## src/rtl/lane_pair_deser_pkg.sv

```systemverilog
// lane_pair_deser_pkg
//   Shared declarations for the two-lane deserializer:
//   - state_e     : output FSM states (EMPTY / FULL)
//   - WIDTH_DEF   : default bits per lane per word
//   - CNT_W_DEF   : default lane-disagreement counter width
//   - bcnt_w()    : width of the shared bit counter for a given WIDTH
package lane_pair_deser_pkg;

    typedef enum logic {
        EMPTY = 1'b0,
        FULL  = 1'b1
    } state_e;

    localparam int WIDTH_DEF = 8;
    localparam int CNT_W_DEF = 16;

    // Bit counter spans 0..WIDTH-1; WIDTH is at least 2 so this is never 0.
    function automatic int bcnt_w(input int width);
        return $clog2(width);
    endfunction

endpackage

```

## src/rtl/lane_shift.sv

```systemverilog
// lane_shift
//   One lane of LSB-first serial-to-parallel conversion.
//   Ports:
//     CLK, RESETN  : clock, synchronous active-low reset
//     load_i       : shift bit_i in this cycle
//     bit_i        : serial input bit
//     word_next_o  : the WIDTH-bit word formed by the stored bits plus bit_i
//                    (combinational, meaningful on the cycle a word completes)
//   Only WIDTH-1 bits are stored: on the completing cycle the oldest bit is
//   taken straight from storage into the word and then shifted out, so a
//   WIDTH-th storage bit would never be read.
module lane_shift
    import lane_pair_deser_pkg::*;
#(
    parameter int WIDTH = WIDTH_DEF
) (
    input  logic             CLK,
    input  logic             RESETN,
    input  logic             load_i,
    input  logic             bit_i,
    output logic [WIDTH-1:0] word_next_o
);

    logic [WIDTH-2:0] sr_q;
    logic [WIDTH-2:0] sr_d;

    // Newest bit enters at the MSB so the first bit received ends in the LSB.
    assign word_next_o = {bit_i, sr_q};

    // Next-state: shift only on a valid bit, otherwise hold the partial word.
    always_comb begin
        sr_d = sr_q;
        if (load_i) begin
            sr_d = word_next_o[WIDTH-1:1];
        end else begin
            sr_d = sr_q;
        end
    end

    // Shift register state.
    always_ff @(posedge CLK) begin
        if (!RESETN) begin
            sr_q <= {(WIDTH-1){1'b0}};
        end else begin
            sr_q <= sr_d;
        end
    end

endmodule

```

## src/rtl/lane_pair_deser.sv

```systemverilog
// lane_pair_deser
//   Collects two 1-bit serial lanes into WIDTH-bit words and presents them as
//   one 2*WIDTH-bit word on a valid/ready output. Upstream has no backpressure,
//   so a word completing while the output is stalled is dropped and flagged.
//   Optional feature macro: LANE_PAIR_DESER_MISMATCH_CNT_EN adds a saturating
//   count of valid cycles on which the two lanes disagree.
//   Ports:
//     CLK, RESETN     : clock, synchronous active-low reset
//     I0, I1, I_valid : serial lane bits and their qualifier
//     clear           : synchronous clear of overflow (and mismatch_count)
//     O_data          : {lane-1 word, lane-0 word}
//     O_valid/O_ready : output handshake
//     overflow        : sticky, a completed word was dropped
//     mismatch_count  : lane-disagreement count (macro only)
module lane_pair_deser
    import lane_pair_deser_pkg::*;
#(
    parameter int WIDTH = WIDTH_DEF
`ifdef LANE_PAIR_DESER_MISMATCH_CNT_EN
    ,
    parameter int CNT_W = CNT_W_DEF
`endif
) (
    input  logic               CLK,
    input  logic               RESETN,
    input  logic               I0,
    input  logic               I1,
    input  logic               I_valid,
    input  logic               clear,
    output logic [2*WIDTH-1:0] O_data,
    output logic               O_valid,
    input  logic               O_ready,
`ifdef LANE_PAIR_DESER_MISMATCH_CNT_EN
    output logic [CNT_W-1:0]   mismatch_count,
`endif
    output logic               overflow
);

    localparam int BW = bcnt_w(WIDTH);

    logic [BW-1:0]      bcnt_q;
    logic [BW-1:0]      bcnt_d;
    state_e             state_q;
    state_e             state_d;
    logic [2*WIDTH-1:0] data_q;
    logic [2*WIDTH-1:0] data_d;
    logic               ovf_q;
    logic               ovf_d;
    logic               done_s;
    logic               accept_s;
    logic [WIDTH-1:0]   word0_s;
    logic [WIDTH-1:0]   word1_s;

    lane_shift #(.WIDTH(WIDTH)) u_lane0 (
        .CLK         (CLK),
        .RESETN      (RESETN),
        .load_i      (I_valid),
        .bit_i       (I0),
        .word_next_o (word0_s)
    );

    lane_shift #(.WIDTH(WIDTH)) u_lane1 (
        .CLK         (CLK),
        .RESETN      (RESETN),
        .load_i      (I_valid),
        .bit_i       (I1),
        .word_next_o (word1_s)
    );

    assign done_s   = I_valid && (bcnt_q == BW'(WIDTH - 1));
    assign accept_s = (state_q == FULL) && O_ready;

    // Shared bit counter: advances on valid bits, wraps when a word completes.
    always_comb begin
        bcnt_d = bcnt_q;
        if (done_s) begin
            bcnt_d = {BW{1'b0}};
        end else if (I_valid) begin
            bcnt_d = bcnt_q + BW'(1'b1);
        end else begin
            bcnt_d = bcnt_q;
        end
    end

    // Output FSM, output register and sticky overflow next-state.
    always_comb begin
        state_d = state_q;
        data_d  = data_q;
        ovf_d   = ovf_q;
        case (state_q)
            EMPTY: begin
                if (done_s) begin
                    state_d = FULL;
                    data_d  = {word1_s, word0_s};
                end else begin
                    state_d = EMPTY;
                end
            end
            FULL: begin
                if (done_s && accept_s) begin
                    // Old word leaves on this edge, new one replaces it.
                    data_d = {word1_s, word0_s};
                end else if (done_s) begin
                    // Stalled: keep the pending word, lose the new one.
                    ovf_d = 1'b1;
                end else if (accept_s) begin
                    state_d = EMPTY;
                end else begin
                    state_d = FULL;
                end
            end
            default: begin
                state_d = EMPTY;
            end
        endcase
        // Clear wins over a drop in the same cycle.
        if (clear) begin
            ovf_d = 1'b0;
        end else begin
            ovf_d = ovf_d;
        end
    end

    // Counter, FSM, output data and overflow registers.
    always_ff @(posedge CLK) begin
        if (!RESETN) begin
            bcnt_q  <= {BW{1'b0}};
            state_q <= EMPTY;
            data_q  <= {(2*WIDTH){1'b0}};
            ovf_q   <= 1'b0;
        end else begin
            bcnt_q  <= bcnt_d;
            state_q <= state_d;
            data_q  <= data_d;
            ovf_q   <= ovf_d;
        end
    end

    assign O_valid  = (state_q == FULL);
    assign O_data   = data_q;
    assign overflow = ovf_q;

`ifdef LANE_PAIR_DESER_MISMATCH_CNT_EN
    logic [CNT_W-1:0] mcnt_q;
    logic [CNT_W-1:0] mcnt_d;

    // Saturating disagreement count; clear has priority over increment.
    always_comb begin
        mcnt_d = mcnt_q;
        if (clear) begin
            mcnt_d = {CNT_W{1'b0}};
        end else if (I_valid && (I0 != I1) && (mcnt_q != {CNT_W{1'b1}})) begin
            mcnt_d = mcnt_q + CNT_W'(1'b1);
        end else begin
            mcnt_d = mcnt_q;
        end
    end

    // Disagreement counter register.
    always_ff @(posedge CLK) begin
        if (!RESETN) begin
            mcnt_q <= {CNT_W{1'b0}};
        end else begin
            mcnt_q <= mcnt_d;
        end
    end

    assign mismatch_count = mcnt_q;
`endif

endmodule

```

## config.mk

```make
export PLATFORM = ihp-sg13g2
export DESIGN_NAME = lane_pair_deser
export DESIGN_NICKNAME = d
export VERILOG_FILES = /design/src/rtl/lane_pair_deser_pkg.sv /design/src/rtl/lane_shift.sv /design/src/rtl/lane_pair_deser.sv
export SDC_FILE = /design/constraint.sdc
export NUM_CORES = 1
export LEC_CHECK = 0
export BUFFER_PORTS_ARGS = -buffer_cell sg13g2_buf_2
export CAP_MARGIN = 20
export CORE_MARGIN = 20
export CORE_UTILIZATION = 56
export CTS_CLUSTER_DIAMETER = 150
export CTS_CLUSTER_SIZE = 8
export DETAILED_ROUTE_END_ITERATION = 8
export HOLD_SLACK_MARGIN = 0.08
export PLACE_DENSITY_LB_ADDON = 0.15
export SLEW_MARGIN = 20
export SYNTH_ARGS = -nofsm -noshare
export SYNTH_HDL_FRONTEND = slang
export SYNTH_SLANG_ARGS = --single-unit
```

## constraint.sdc

```tcl
create_clock -name CLK -period 1.2 [get_ports CLK]
set_clock_uncertainty 0.1 [all_clocks]
set_input_delay 0.12 -clock CLK [delete_from_list [all_inputs] [get_ports CLK]]
set_output_delay 0.12 -clock CLK [all_outputs]
set_load 0.02 [all_outputs]
```

Yosys cells after proc, flatten, opt, wreduce, memory -nomap -nowiden
Index checks and enable logic that the tools add are counted.
{ "classes": {"addsub": 1, "multipliers": 0, "div_mod_pow": 0, "order_cmp": 0, "n_eq_ne": 3, "n_shift": 0, "muxes": 8, "n_bitwise": 3, "n_reduce_logical": 7} }
{ "ops": {"columns": ["op", "count"], "rows": [
  ["$mux W16", 2],
  ["$pmux W16 S2", 1],
  ["$mux W1", 4],
  ["$reduce_or A2 Y1", 2],
  ["$add A3 B1 Y3 const B", 1],
  ["$eq A3 B3 Y1 const B", 1],
  ["$logic_and A1 B1 Y1", 3],
  ["$not A1 Y1", 3],
  ["$reduce_and A3 Y1", 1],
  ["$ne A2 B1 Y1 const B", 1],
  ["$ne A2 B2 Y1 const B", 1],
  ["$pmux W1 S2", 1],
  ["$reduce_and A2 Y1", 1]
]} }
{ "totals": {"reg_bits": 35, "latchBits": 0, "ramBits": 0, "rom_bits": 0, "word_cells": 28, "memories": 0} }

Logic depth before layout (Yosys ltp)
Gate-level depths: netlist of the first run.
{ "depth": {"ltp_word": 5, "mapped_depth": 6} }

By module
From an unflattened synthesis of the first run, not the netlist that was laid out.
{ "unflattened": {"cells_unflattened": 144, "area_unflattened_um2": 3033.7} }
{ "modules_own_cells": {"columns": ["mod", "instances", "cells_per_inst", "area_per_inst_um2", "seq_area_each_um2"], "rows": [
  ["lane_pair_deser", 1, 96, 1847.1, 1028.8],
  ["lane_shift", 2, 24, 593.3, 342.9]
]} }

Worst setup path before layout of the first run
OpenSTA, ideal clock, no wires.
{ "synth_timing": {"path_type": "flip-flop to flip-flop", "from": "reg state_q, in the netlist O_valid", "to": "reg data_q[7], in the netlist O_data[7]", "setup_time_ns": 0.126, "t_arrival_ns": 0.702, "t_required_ns": 0.974, "path_slack_ns": 0.272, "path_stages_with_launch": 6, "cell_sequence": "dfrbpq_1 > nor2b_1 > buf_2 > buf_4 > o21ai_1 > a21oi_1"} }
{ "synth_via": {"elab_chain_len": 4} }
{ "synth_lines": {"columns": ["element", "line", "rtl"], "rows": [
  ["from (decl)", "lane_pair_deser.sv:43", "state_e state_q;"],
  ["from (signal assigned)", "lane_pair_deser.sv:133", "state_q <= state_d;"],
  ["$logic_and A1 B1 Y1", "lane_pair_deser.sv:71", "assign accept_s = (state_q == FULL) && O_ready;"],
  ["$logic_and A1 B1 Y1", "lane_pair_deser.sv:100", "if (done_s && accept_s) begin"],
  ["$ne A2 B1 Y1 (no line)", null, null],
  ["$reduce_and A2 Y1 (no line)", null, null],
  ["to (signal assigned)", "lane_pair_deser.sv:129", "data_q <= {(2*WIDTH){1'b0}};"],
  ["to (signal assigned)", "lane_pair_deser.sv:134", "data_q <= data_d;"],
  ["to (decl)", "lane_pair_deser.sv:45", "logic [2*WIDTH-1:0] data_q;"]
]} }
Several ways; a longest one is shown, not always the timed one.
A chain may end at the register's enable or synchronous reset.

Worst setup path after layout of the first run
{ "layout_timing": {"from": "in RESETN", "to": "reg u_lane0.sr_q[6]"} }
{ "layout_lines": {"columns": ["element", "line", "rtl"], "rows": [
  ["from (decl)", "lane_pair_deser.sv:25", "input logic RESETN,"],
  ["to (signal assigned)", "lane_shift.sv:43", "sr_q <= {(WIDTH-1){1'b0}};"],
  ["to (signal assigned)", "lane_shift.sv:45", "sr_q <= sr_d;"],
  ["to (decl)", "lane_shift.sv:24", "logic [WIDTH-2:0] sr_q;"]
]} }
No word-level cell between the ends.

==> flow_summary.ini, run 1 <==
[cells_and_area]
final_cell_mix = dfrbpq_1, tiehi, a21oi_1
fin_area_mm2 = 0.003540
antennaDiodeCount = 0
drive_gt1_frac = 0.1513
syn_to_final_growth_pct = 22.40
fillers = 217
fin_nets = 242
layoutNonFillerInstCount = 238
postLayoutCoreUtil = 0.7274

[routing]
wirelength_mm = 4.533
routed-wl-metal3_mm = 1.943
wl_metal4_um = 145
vias = 1267
drc_errors = 0
drt-metal2-wl_mm = 2.444
vias_per_cell = 5.324
postRouteAntennaNets = 0
dr.pass1.iters = 4
dr.first_iter.drc_count = 60
wire_per_inst_um = 19.05

[global_route]
grtUsagemetal2 = 0.1484
grt_use_metal3 = 0.08372
grt_overflow = 0
grt_pass1_vias = 1349
grt_busiest_layer = Metal2
grt_max_degree = 9
grt_pass1_wl_mm = 7.675
grt.metal4_usage = 0
grt_antenna_before_repair = 0
grt.total_usage = 0.05582

[setup_path]
crit_fanout = 8
cp_cell_sequence = dlygate4sd3_1 -> buf_2 -> inv_1 -> a21oi_1 -> dlygate4sd3_1
worstPathRequired_ns = 1.20
path_class = input pin to flip-flop
max_stage_delay_ns = 0.38
crit_slowest_cell = dlygate4sd3_1
startpoint_type = input pin
arrival_ns = 1.09
endpoint_kind = flip-flop
path_common_cell = dlygate4sd3_1

[sta]
maxSlewViolCount = 0
tightest_slew_ns = 0.1948
max_slew_margin = 0.9223
fin_setup_tns_ns = 0
min_period_over_period = 0.9051
setup_viol = 0
fin_crit_ns = 1.086
drv_fanout = 0
rsz0062_at_grt = false
max_freq_mhz = 920.7
timing.final.hold_violations = 0

[cts]
tritoncts = done
cts_setup_buffers = 0
cts-root-buf = buf_4
htreeDepth = 3
clockBufferDepth = 2
clock_sinks = 35
postCtsResizedCells = 0
clock_latency_ns = 0.22
clk_pin_slew_worst_paths_ns = 0.04
cts_buffers = 9

[outcome]
status = finished, final reports clean

[place]
gp_congestion = 0.4950
hpwl_mm = 3.515
dp_cells = 217
placedInstanceArea_mm2 = 0.003268
port_buffers = 24

[synthesis]
netlist_instances = 157
synth_ff_type = dfrbpq_1
syn_area_per_cell_um2 = 18.42
synth_top_area_share = 0.5928
ys_seq_elements = 35
synth_warnings = 1
yosysUniqueCellTypes = 21
ys_seq_area_frac = 0.5928
netlist_area_mm2 = 0.002892
synth_top_cells_by_area = dfrbpq_1, a21oi_1, nand3_1
yosysTopAreaCell = dfrbpq_1

[floorplan]
num_tap_cells = 0
core-area_mm2 = 0.004866
die_area_mm2 = 0.01251
row_count = 18
die_h_um = 111.9
num_io_pins = 25
fp.dieW_um = 111.9
start_util = 0.5943

[power_and_ir_drop]
report.power.total_uw = 2229
p_per_area_mw_per_mm2 = 629.8
leakage_uw = 0.1022
ir_worst_vdd_v = 0.008827

[flow_run]
maxCapViolations = 0

[worst_hold_path]
hold_class = input pin to flip-flop
-- metrics by stage --
stage / hold WS, ns / worst slack [ns]
6_report: 0.1067 / 0.1139
5_1_grt: 0.1096 / 0.006502
4_1_cts: 0.08998 / 0.09383
3_5_place_dp: 0.1422 / 0.1052
3_3_place_gp: 0.1391 / 0.1726
2_1_floorplan: 0.07814 / 0.2718
-- synthesized netlist by cell type (2+ instances only) --
master and instances:
buf_2 3, nand2b_1 15, buf_1 6, o21ai_1 16, dfrbpq_1 35, nor2_1 3, nand3_1 17, a21oi_1 31
xor2_1 2, buf_8 3, buf_4 2, nand2_1 15
-- flip-flops by register name, summed over array words and instances (netlist names) --
signal and flops:
O_data 16, overflow 1, O_valid 1, bcnt_q 3, u_lane0.sr_q 7, u_lane1.sr_q 7
-- final timing paths --
kind                                   endpoint  slack, ns      start  depth (start not counted)
worst max-delay path            u_lane0.sr_q[6]       0.11     RESETN                          5
worst min-delay path                 O_data[15]       0.11    O_ready                          4
worst max register to register       O_data[15]       0.13  bcnt_q[0]                          4
worst min register to register         overflow       0.20   overflow                          2
-- routing by layer --
metal / vias to the layer above / share of wire
Metal4: 0 / 0.032
Metal2: 559 / 0.54
Metal1: 685 / -
Metal3: 23 / 0.43
Metal5: - / 0
-- kinds of logic after synthesis --
family / count (synthesis) / share of synthesized area
other: 1 / 0.002509
buffers and inverters: 16 / 0.07654
AOI/OAI and AO/OA: 48 / 0.1524
xor gates and xnor gates: 3 / 0.01506
and+or+nand+nor: 54 / 0.1606
DFF: 35 / 0.5928
-- cell type report --
| cell class | count | area, um^2 | share of cell area |
|---|---|---|---|
| Clock buffer | 9 | 130.6 | 0.03690 |
| Clock inverter | 5 | 27.22 | 0.007688 |
| Inverter | 1 | 5.443 | 0.001538 |
| Multi-Input combinational cell | 105 | 948.9 | 0.2681 |
| Sequential cell | 35 | 1715 | 0.4844 |
| Tie cell | 35 | 254.0 | 0.07176 |
| Timing Repair Buffer | 48 | 459.0 | 0.1297 |
-- timing repair --
item / in CTS / in global routing
setup endpoints to repair: 0 / 7
hold endpoints to repair: 9 / 0
hold buffers: 7 / 0
-- report_power, final --
part	total [uW]	switching [uW]	internal [uW]
logic	76.8	40.0	36.8
clock network	552	265	287
registers	1600	8.40	1590
-- critical path, delay by kind of cell --
| family | cells | cell delay (ns) |
|---|---|---|
| AO/OA/AOI/OAI | 1 | 0.05 |
| buffers and inverters | 4 | 0.92 |
No activity file was read; power rests on OpenSTA's default activity.
==> run 2: changes to the inputs <==
--- a/config.mk
+++ b/config.mk
@@ -12,8 +12,9 @@
 export CTS_CLUSTER_DIAMETER = 150
 export CTS_CLUSTER_SIZE = 8
 export DETAILED_ROUTE_END_ITERATION = 8
+export GPL_TIMING_DRIVEN = 0
 export HOLD_SLACK_MARGIN = 0.08
-export PLACE_DENSITY_LB_ADDON = 0.15
+export PLACE_DENSITY_LB_ADDON = 0.12
 export SLEW_MARGIN = 20
 export SYNTH_ARGS = -nofsm -noshare
 export SYNTH_HDL_FRONTEND = slang
==> run 2 against run 1 <==
  * Clock power grew 2%
  * Routed wire length is 13% higher
  * Sequential power is essentially flat
  * Non-clock buffer count is 8 higher
  * Critical path type is now flip-flop to flip-flop
==> flow_summary.ini, run 2 (synthesized netlist as in run 1, its figures left out) <==
[routing]
wirelength_mm = 5.129
vias = 1283
dr.pass1.iters = 4
vias_per_cell = 5.215
wire_per_inst_um = 20.85
postRouteAntennaNets = 0
dr.first_iter.drc_count = 68
drc_errors = 0

[global_route]
grt_antenna_before_repair = 0
grt.total_usage = 0.06025
grt_use_metal3 = 0.08604
grt_pass1_wl_mm = 8.265
grt_busiest_layer = Metal2
grtUsagemetal2 = 0.1660
grt_pass1_vias = 1364
grt_overflow = 0
grt.metal4_usage = 0
grt_max_degree = 9

[sta]
maxSlewViolCount = 0
max_freq_mhz = 877.3
worst_slack_ns = 0.06010
drv_fanout = 0
fin_crit_ns = 1.140
min_period_over_period = 0.9499
timing.final.hold_violations = 0
max_slew_margin = 0.9292
setup_viol = 0
tightest_slew_ns = 0.1776

[cells_and_area]
drive_gt1_frac = 0.1951
syn_to_final_growth_pct = 27.35
fin_nets = 250
antennaDiodeCount = 0
largest_register_ffs = 16
layout_commonest_cell = tiehi
postLayoutCoreUtil = 0.7569
final_cell_mix = tiehi, dfrbpq_1, a21oi_1
layoutNonFillerInstCount = 246

[worst_hold_path]
hold_class = input pin to flip-flop
hold_depth = 3

[power_and_ir_drop]
switching_share = 0.1468
ir_worst_vdd_v = 0.009878
switching_power_uw = 329.6
pwr-share-seq = 0.714
pwr-share-comb = 0.035
leakage_uw = 0.09287
clkPwrFrac = 0.251
report.power.total_uw = 2246
p_per_area_mw_per_mm2 = 609.7
internal_power_uw = 1916

[place]
dp_cells = 224
hpwl_mm = 3.894
post-place-ws_ns = -0.02208
port_buffers = 23
gp_congestion = 0.4944

[setup_path]
worstPathRequired_ns = 1.19
cp_cell_sequence = nand4_1 -> buf_4 -> buf_8 -> buf_2 -> o21ai_1 -> a21oi_1
max_stage_delay_ns = 0.22
crit_fanout = 8
ff2ff_setup_slack_ns = 0.06
reg2reg_to = O_data[8]
crit_slowest_cell = dfrbpq_2
critPathTopFamily = buffers and inverters
endpoint_kind = flip-flop
startpoint_type = flip-flop
crit_cells = 6
setup.worst_path.start = bcnt_q[0]
r2r_cells = 6
path_class = flip-flop to flip-flop
critPathCapture = O_data[8]
arrival_ns = 1.13
critical_path_buf_inv_count = 3
r2r-start = bcnt_q[0]

[floorplan]
num_io_pins = 25
start_util = 0.5943
fp.dieW_um = 111.9
die_area_mm2 = 0.01251
row_count = 18
die_h_um = 111.9
core-area_mm2 = 0.004866
num_tap_cells = 0

[cts]
htreeDepth = 3
clock_sinks = 35
clockBufferDepth = 2
tritoncts = done
clk_pin_slew_worst_paths_ns = 0.04
clock_latency_ns = 0.22
cts_buffers = 9
cts-root-buf = buf_4

[flow_run]
maxCapViolations = 0

[outcome]
status = finished, final reports clean
[run 2: cell count changes in the layout (fill, tap and decap cells not counted), moves of 2 or more]
cell / change
buf_8: +3
buf_2: +3
dfrbpq_2: +3
buf_1: +2
dlygate4sd3_1: -3
dfrbpq_1: -3
buf_4: +2
[run 2: timing repair]
action	CTS	global route
resized for setup	3	3
setup buffers	0	4
endpoints found under the setup margin	3	3
hold endpoints to repair	7	0
pin swaps	2	2
hold buffers	4	0
[run 2: power by group through the flow]
stage / logic (uW) / registers (uW) / clock network [uW]
after floorplan: 48.0 / 1620 / 0
after global placement: 61.5 / 1620 / 0
after detailed placement: 69.5 / 1620 / 0
after CTS: 77.6 / 1600 / 581
after global routing: 87.8 / 1600 / 624
final: 79.3 / 1600 / 563
[run 2: through the flow]
step | TNS, ns | cell area (um^2) | hold slack [ns]
4_1_cts | 0 | 3649 | 0.08278
2_1_floorplan | 0 | 3139 | 0.07814
6_report | 0 | 3683 | 0.08654
3_5_place_dp | -0.02208 | 3420 | 0.1460
3_3_place_gp | 0 | 3348 | 0.1394
5_1_grt | -0.002210 | 3683 | 0.09234
[run 2: cell type report]
cell class / count / area (um^2)
buffer: 15 / 215.9
clock buffer: 9 / 130.6
clock inverter: 5 / 27.22
fill: 224 / 1183
inverter: 1 / 5.443
multi-input combinational: 105 / 948.9
sequential: 35 / 1720
tie: 35 / 254.0
timing repair buffer: 41 / 381.0
[run 2: worst min path at each step]
stage,from,endpoint,slack (ns)
after floorplan,clear,overflow,0.08
after global placement,clear,overflow,0.14
after detailed placement,clear,overflow,0.15
after CTS,RESETN,u_lane1.sr_q[0],0.08
after global routing,I_valid,u_lane1.sr_q[5],0.09
final,RESETN,u_lane1.sr_q[2],0.09
[run 2: metal layers]
metal / share of wire / routed length (um)
Metal2: 0.58 / 2991
Metal3: 0.40 / 2068
Metal4: 0.014 / 70
Metal5: 0 / 0
[run 2: worst reg2reg max path, stage by stage (launching register included)]
cell	delay [ns]
dfrbpq_2	0.22
nand4_1	0.16
buf_4	0.13
buf_8	0.08
buf_2	0.11
o21ai_1	0.14
a21oi_1	0.09
==> run 3: changes to the inputs <==
--- a/config.mk
+++ b/config.mk
@@ -8,14 +8,16 @@
 export BUFFER_PORTS_ARGS = -buffer_cell sg13g2_buf_2
 export CAP_MARGIN = 20
 export CORE_MARGIN = 20
-export CORE_UTILIZATION = 56
+export CORE_UTILIZATION = 58
+export CTS_BUF_LIST = sg13g2_buf_8
 export CTS_CLUSTER_DIAMETER = 150
 export CTS_CLUSTER_SIZE = 8
 export DETAILED_ROUTE_END_ITERATION = 8
 export GPL_TIMING_DRIVEN = 0
 export HOLD_SLACK_MARGIN = 0.08
-export PLACE_DENSITY_LB_ADDON = 0.12
+export PLACE_DENSITY_LB_ADDON = 0.3
 export SLEW_MARGIN = 20
 export SYNTH_ARGS = -nofsm -noshare
 export SYNTH_HDL_FRONTEND = slang
+export SYNTH_HIERARCHICAL = 1
 export SYNTH_SLANG_ARGS = --single-unit
==> run 3 against run 2 <==
  * Via count down 6.2%
  * First-iteration DRC count grew 19%
  * Sequential power barely moved
  * Design area up 4.1%
  * Flip-flop and latch count is the same
  * Combinational power up 15%
  * Die area up 0.82%
  * Largest cell class unchanged
  * Critical endpoint is now O_data[12]
  * Routed wire length decreased by 0.43%
  * Core utilization rose by 2.6 points
==> flow_summary.ini, run 3 <==
[outcome]
status = finished, final reports clean

[power_and_ir_drop]
leakage_uw = 0.09379
p_per_area_mw_per_mm2 = 672.7
clkPwrFrac = 0.341
switching_share = 0.1434
internal_power_uw = 2209
switching_power_uw = 369.7
ir_worst_vdd_v = 0.005231
pwr-share-seq = 0.623
pwr-share-comb = 0.035

[sta]
drv_fanout = 0
max_freq_mhz = 906.8
min_period_over_period = 0.9190
rsz0062_at_grt = false
maxSlewViolCount = 0
max_slew_margin = 0.9269
fin_crit_ns = 1.103
worst_slack_ns = 0.09718
timing.final.hold_violations = 0
tightest_slew_ns = 0.1834
setup_viol = 0

[setup_path]
crit_fanout = 8
max_stage_delay_ns = 0.20
path_class = flip-flop to flip-flop
cp_cell_sequence = nand4_1 -> buf_4 -> buf_8 -> buf_2 -> o21ai_1 -> a21oi_1
arrival_ns = 1.04
ff2ff_setup_slack_ns = 0.1
endpoint_kind = flip-flop
startpoint_type = flip-flop
r2r-start = bcnt_q[2]
critical_path_buf_inv_count = 3
critPathTopFamily = buffers and inverters
worstPathRequired_ns = 1.14
crit_slowest_cell = dfrbpq_1
setup.worst_path.start = bcnt_q[2]

[routing]
drt-metal2-wl_mm = 3.080
vias_per_cell = 5.304
dr.first_iter.drc_count = 81
wire_per_inst_um = 22.50
drc_errors = 0
wirelength_mm = 5.107
routed-wl-metal3_mm = 1.918
wl_metal4_um = 109
dr.pass1.iters = 4
postRouteAntennaNets = 0
vias = 1204

[cts]
clock_sinks = 35
cts-root-buf = buf_8
clk_pin_slew_worst_paths_ns = 0.03
tritoncts = done
htreeDepth = 3
clock_latency_ns = 0.17
cts_buffers = 9
clockBufferDepth = 2

[cells_and_area]
layout_commonest_cell = tiehi
largest_register_ffs = 16
drive_gt1_frac = 0.2203
syn_to_final_growth_pct = 26.38
fillers = 203
fin_nets = 231
antennaDiodeCount = 0
fin_area_mm2 = 0.003834
final_cell_mix = tiehi, dfrbpq_1, buf_2

[global_route]
grt.total_usage = 0.06146
grt_antenna_before_repair = 0
grt_overflow = 0
grt_pass1_vias = 1270
grt_max_degree = 9
grt_pass1_wl_mm = 8.143

[floorplan]
core-area_mm2 = 0.004899
num_tap_cells = 0
start_util = 0.6193
die_h_um = 112.3
row_count = 18
fp.dieW_um = 112.3
num_io_pins = 25
die_area_mm2 = 0.01262

[synthesis]
yosysUniqueCellTypes = 22
synth_common_cells = dfrbpq_1, a21oi_1, nand3_1, o21ai_1
synth_top_cells_by_area = dfrbpq_1, mux2_1, a21oi_1
synth_top_area_share = 0.5652
netlist_area_mm2 = 0.003034
synth_ff_type = dfrbpq_1
syn_area_per_cell_um2 = 21.07
ys_seq_elements = 35
netlist_instances = 144
synth.most_common_cell = dfrbpq_1
yosysTopAreaCell = dfrbpq_1
synth_warnings = 5
ys_seq_area_frac = 0.5652

[place]
port_buffers = 24
post-place-ws_ns = -0.06236
hpwl_mm = 3.867
gp_congestion = 0.4660
placedInstanceArea_mm2 = 0.003542

[flow_run]
maxCapViolations = 0

[worst_hold_path]
hold_start = I1
hold_class = input pin to flip-flop
-- run 3: cell types whose count changed after synthesis, sizes merged --
cell | previous run | this run
buf | 15 | 14
mux2 | 0 | 14
nand2b | 15 | 1
and2 | 0 | 14
tiehi | 1 | 3
nand2 | 15 | 1
a21oi | 32 | 18
-- run 3: cell families after synthesis --
| family | after synthesis | share of synthesized area |
|---|---|---|
| AO/OA/AOI/OAI | 34 | 0.1035 |
| XOR/XNOR | 3 | 0.01435 |
| buffers and inverters | 15 | 0.1065 |
| flip-flops | 35 | 0.5652 |
| multiplexers | 14 | 0.08373 |
| other | 3 | 0.007177 |
| AND/OR/NAND/NOR | 40 | 0.1196 |
-- run 3: layout make-up --
class / instances / area [um^2] / share of cell area
plain buffers: 14 / 317.5 / 0.08282
clock buffers: 9 / 212.3 / 0.05537
clock inverters: 5 / 27.22 / 0.007099
inverters: 1 / 5.443 / 0.001420
multi-input cells: 91 / 974.3 / 0.2541
flip-flops and latches: 35 / 1716 / 0.4477
tie cells: 35 / 254.0 / 0.06626
repair buffers: 37 / 326.6 / 0.08519
-- run 3: stage by stage --
stage	TNS [ns]	util	power [uW]	instances	hold WS, ns
final	0	0.7826	2579	227	0.09803
after CTS	0	0.7759	2586	223	0.09499
after global routing	0	0.7826	2650	227	0.1000
after floorplan	0	-	1681	176	0.07814
after global placement	0	0.7111	1700	200	0.1380
after detailed placement	-0.3812	0.7230	1705	208	0.1405
-- run 3: path summary, 6_finish.rpt --
path | to | cells after the start
max | O_data[12] | 6
min | O_data[15] | 4
max reg2reg | O_data[12] | 6
min reg2reg | O_data[10] | 2
-- run 3: per-layer routing --
| layer | global-route usage | up-vias | part of all wire |
|---|---|---|---|
| Metal1 | - | 651 | - |
| Metal2 | 0.1711 | 533 | 0.60 |
| Metal3 | 0.08627 | 20 | 0.38 |
| Metal4 | 0 | 0 | 0.021 |
| Metal5 | 0 | - | 0 |
-- run 3: worst min-delay path: cells and delay by family --
kind / cells / cell delay (ns)
simple gates: 1 / 0.03
buf+inv: 2 / 0.12
compound gates: 1 / 0.05
-- run 3: power groups by stage --
stage	Combinational, uW	Sequential, uW	Clock, uW
after floorplan	63.3	1620	0
after global placement	81.2	1620	0
after detailed placement	85.1	1620	0
after CTS	87.9	1610	891
after global routing	99.9	1610	941
final	91.5	1610	880
-- run 3: timing repair --
| item | 4_1_cts | 5_1_grt |
|---|---|---|
| setup endpoints to repair | 7 | 7 |
| gates resized for setup | 2 | 2 |
| setup buffers | 0 | 4 |
| hold buffers | 1 | 0 |
| hold endpoints to repair | 1 | 0 |
| pin swaps | 1 | 1 |
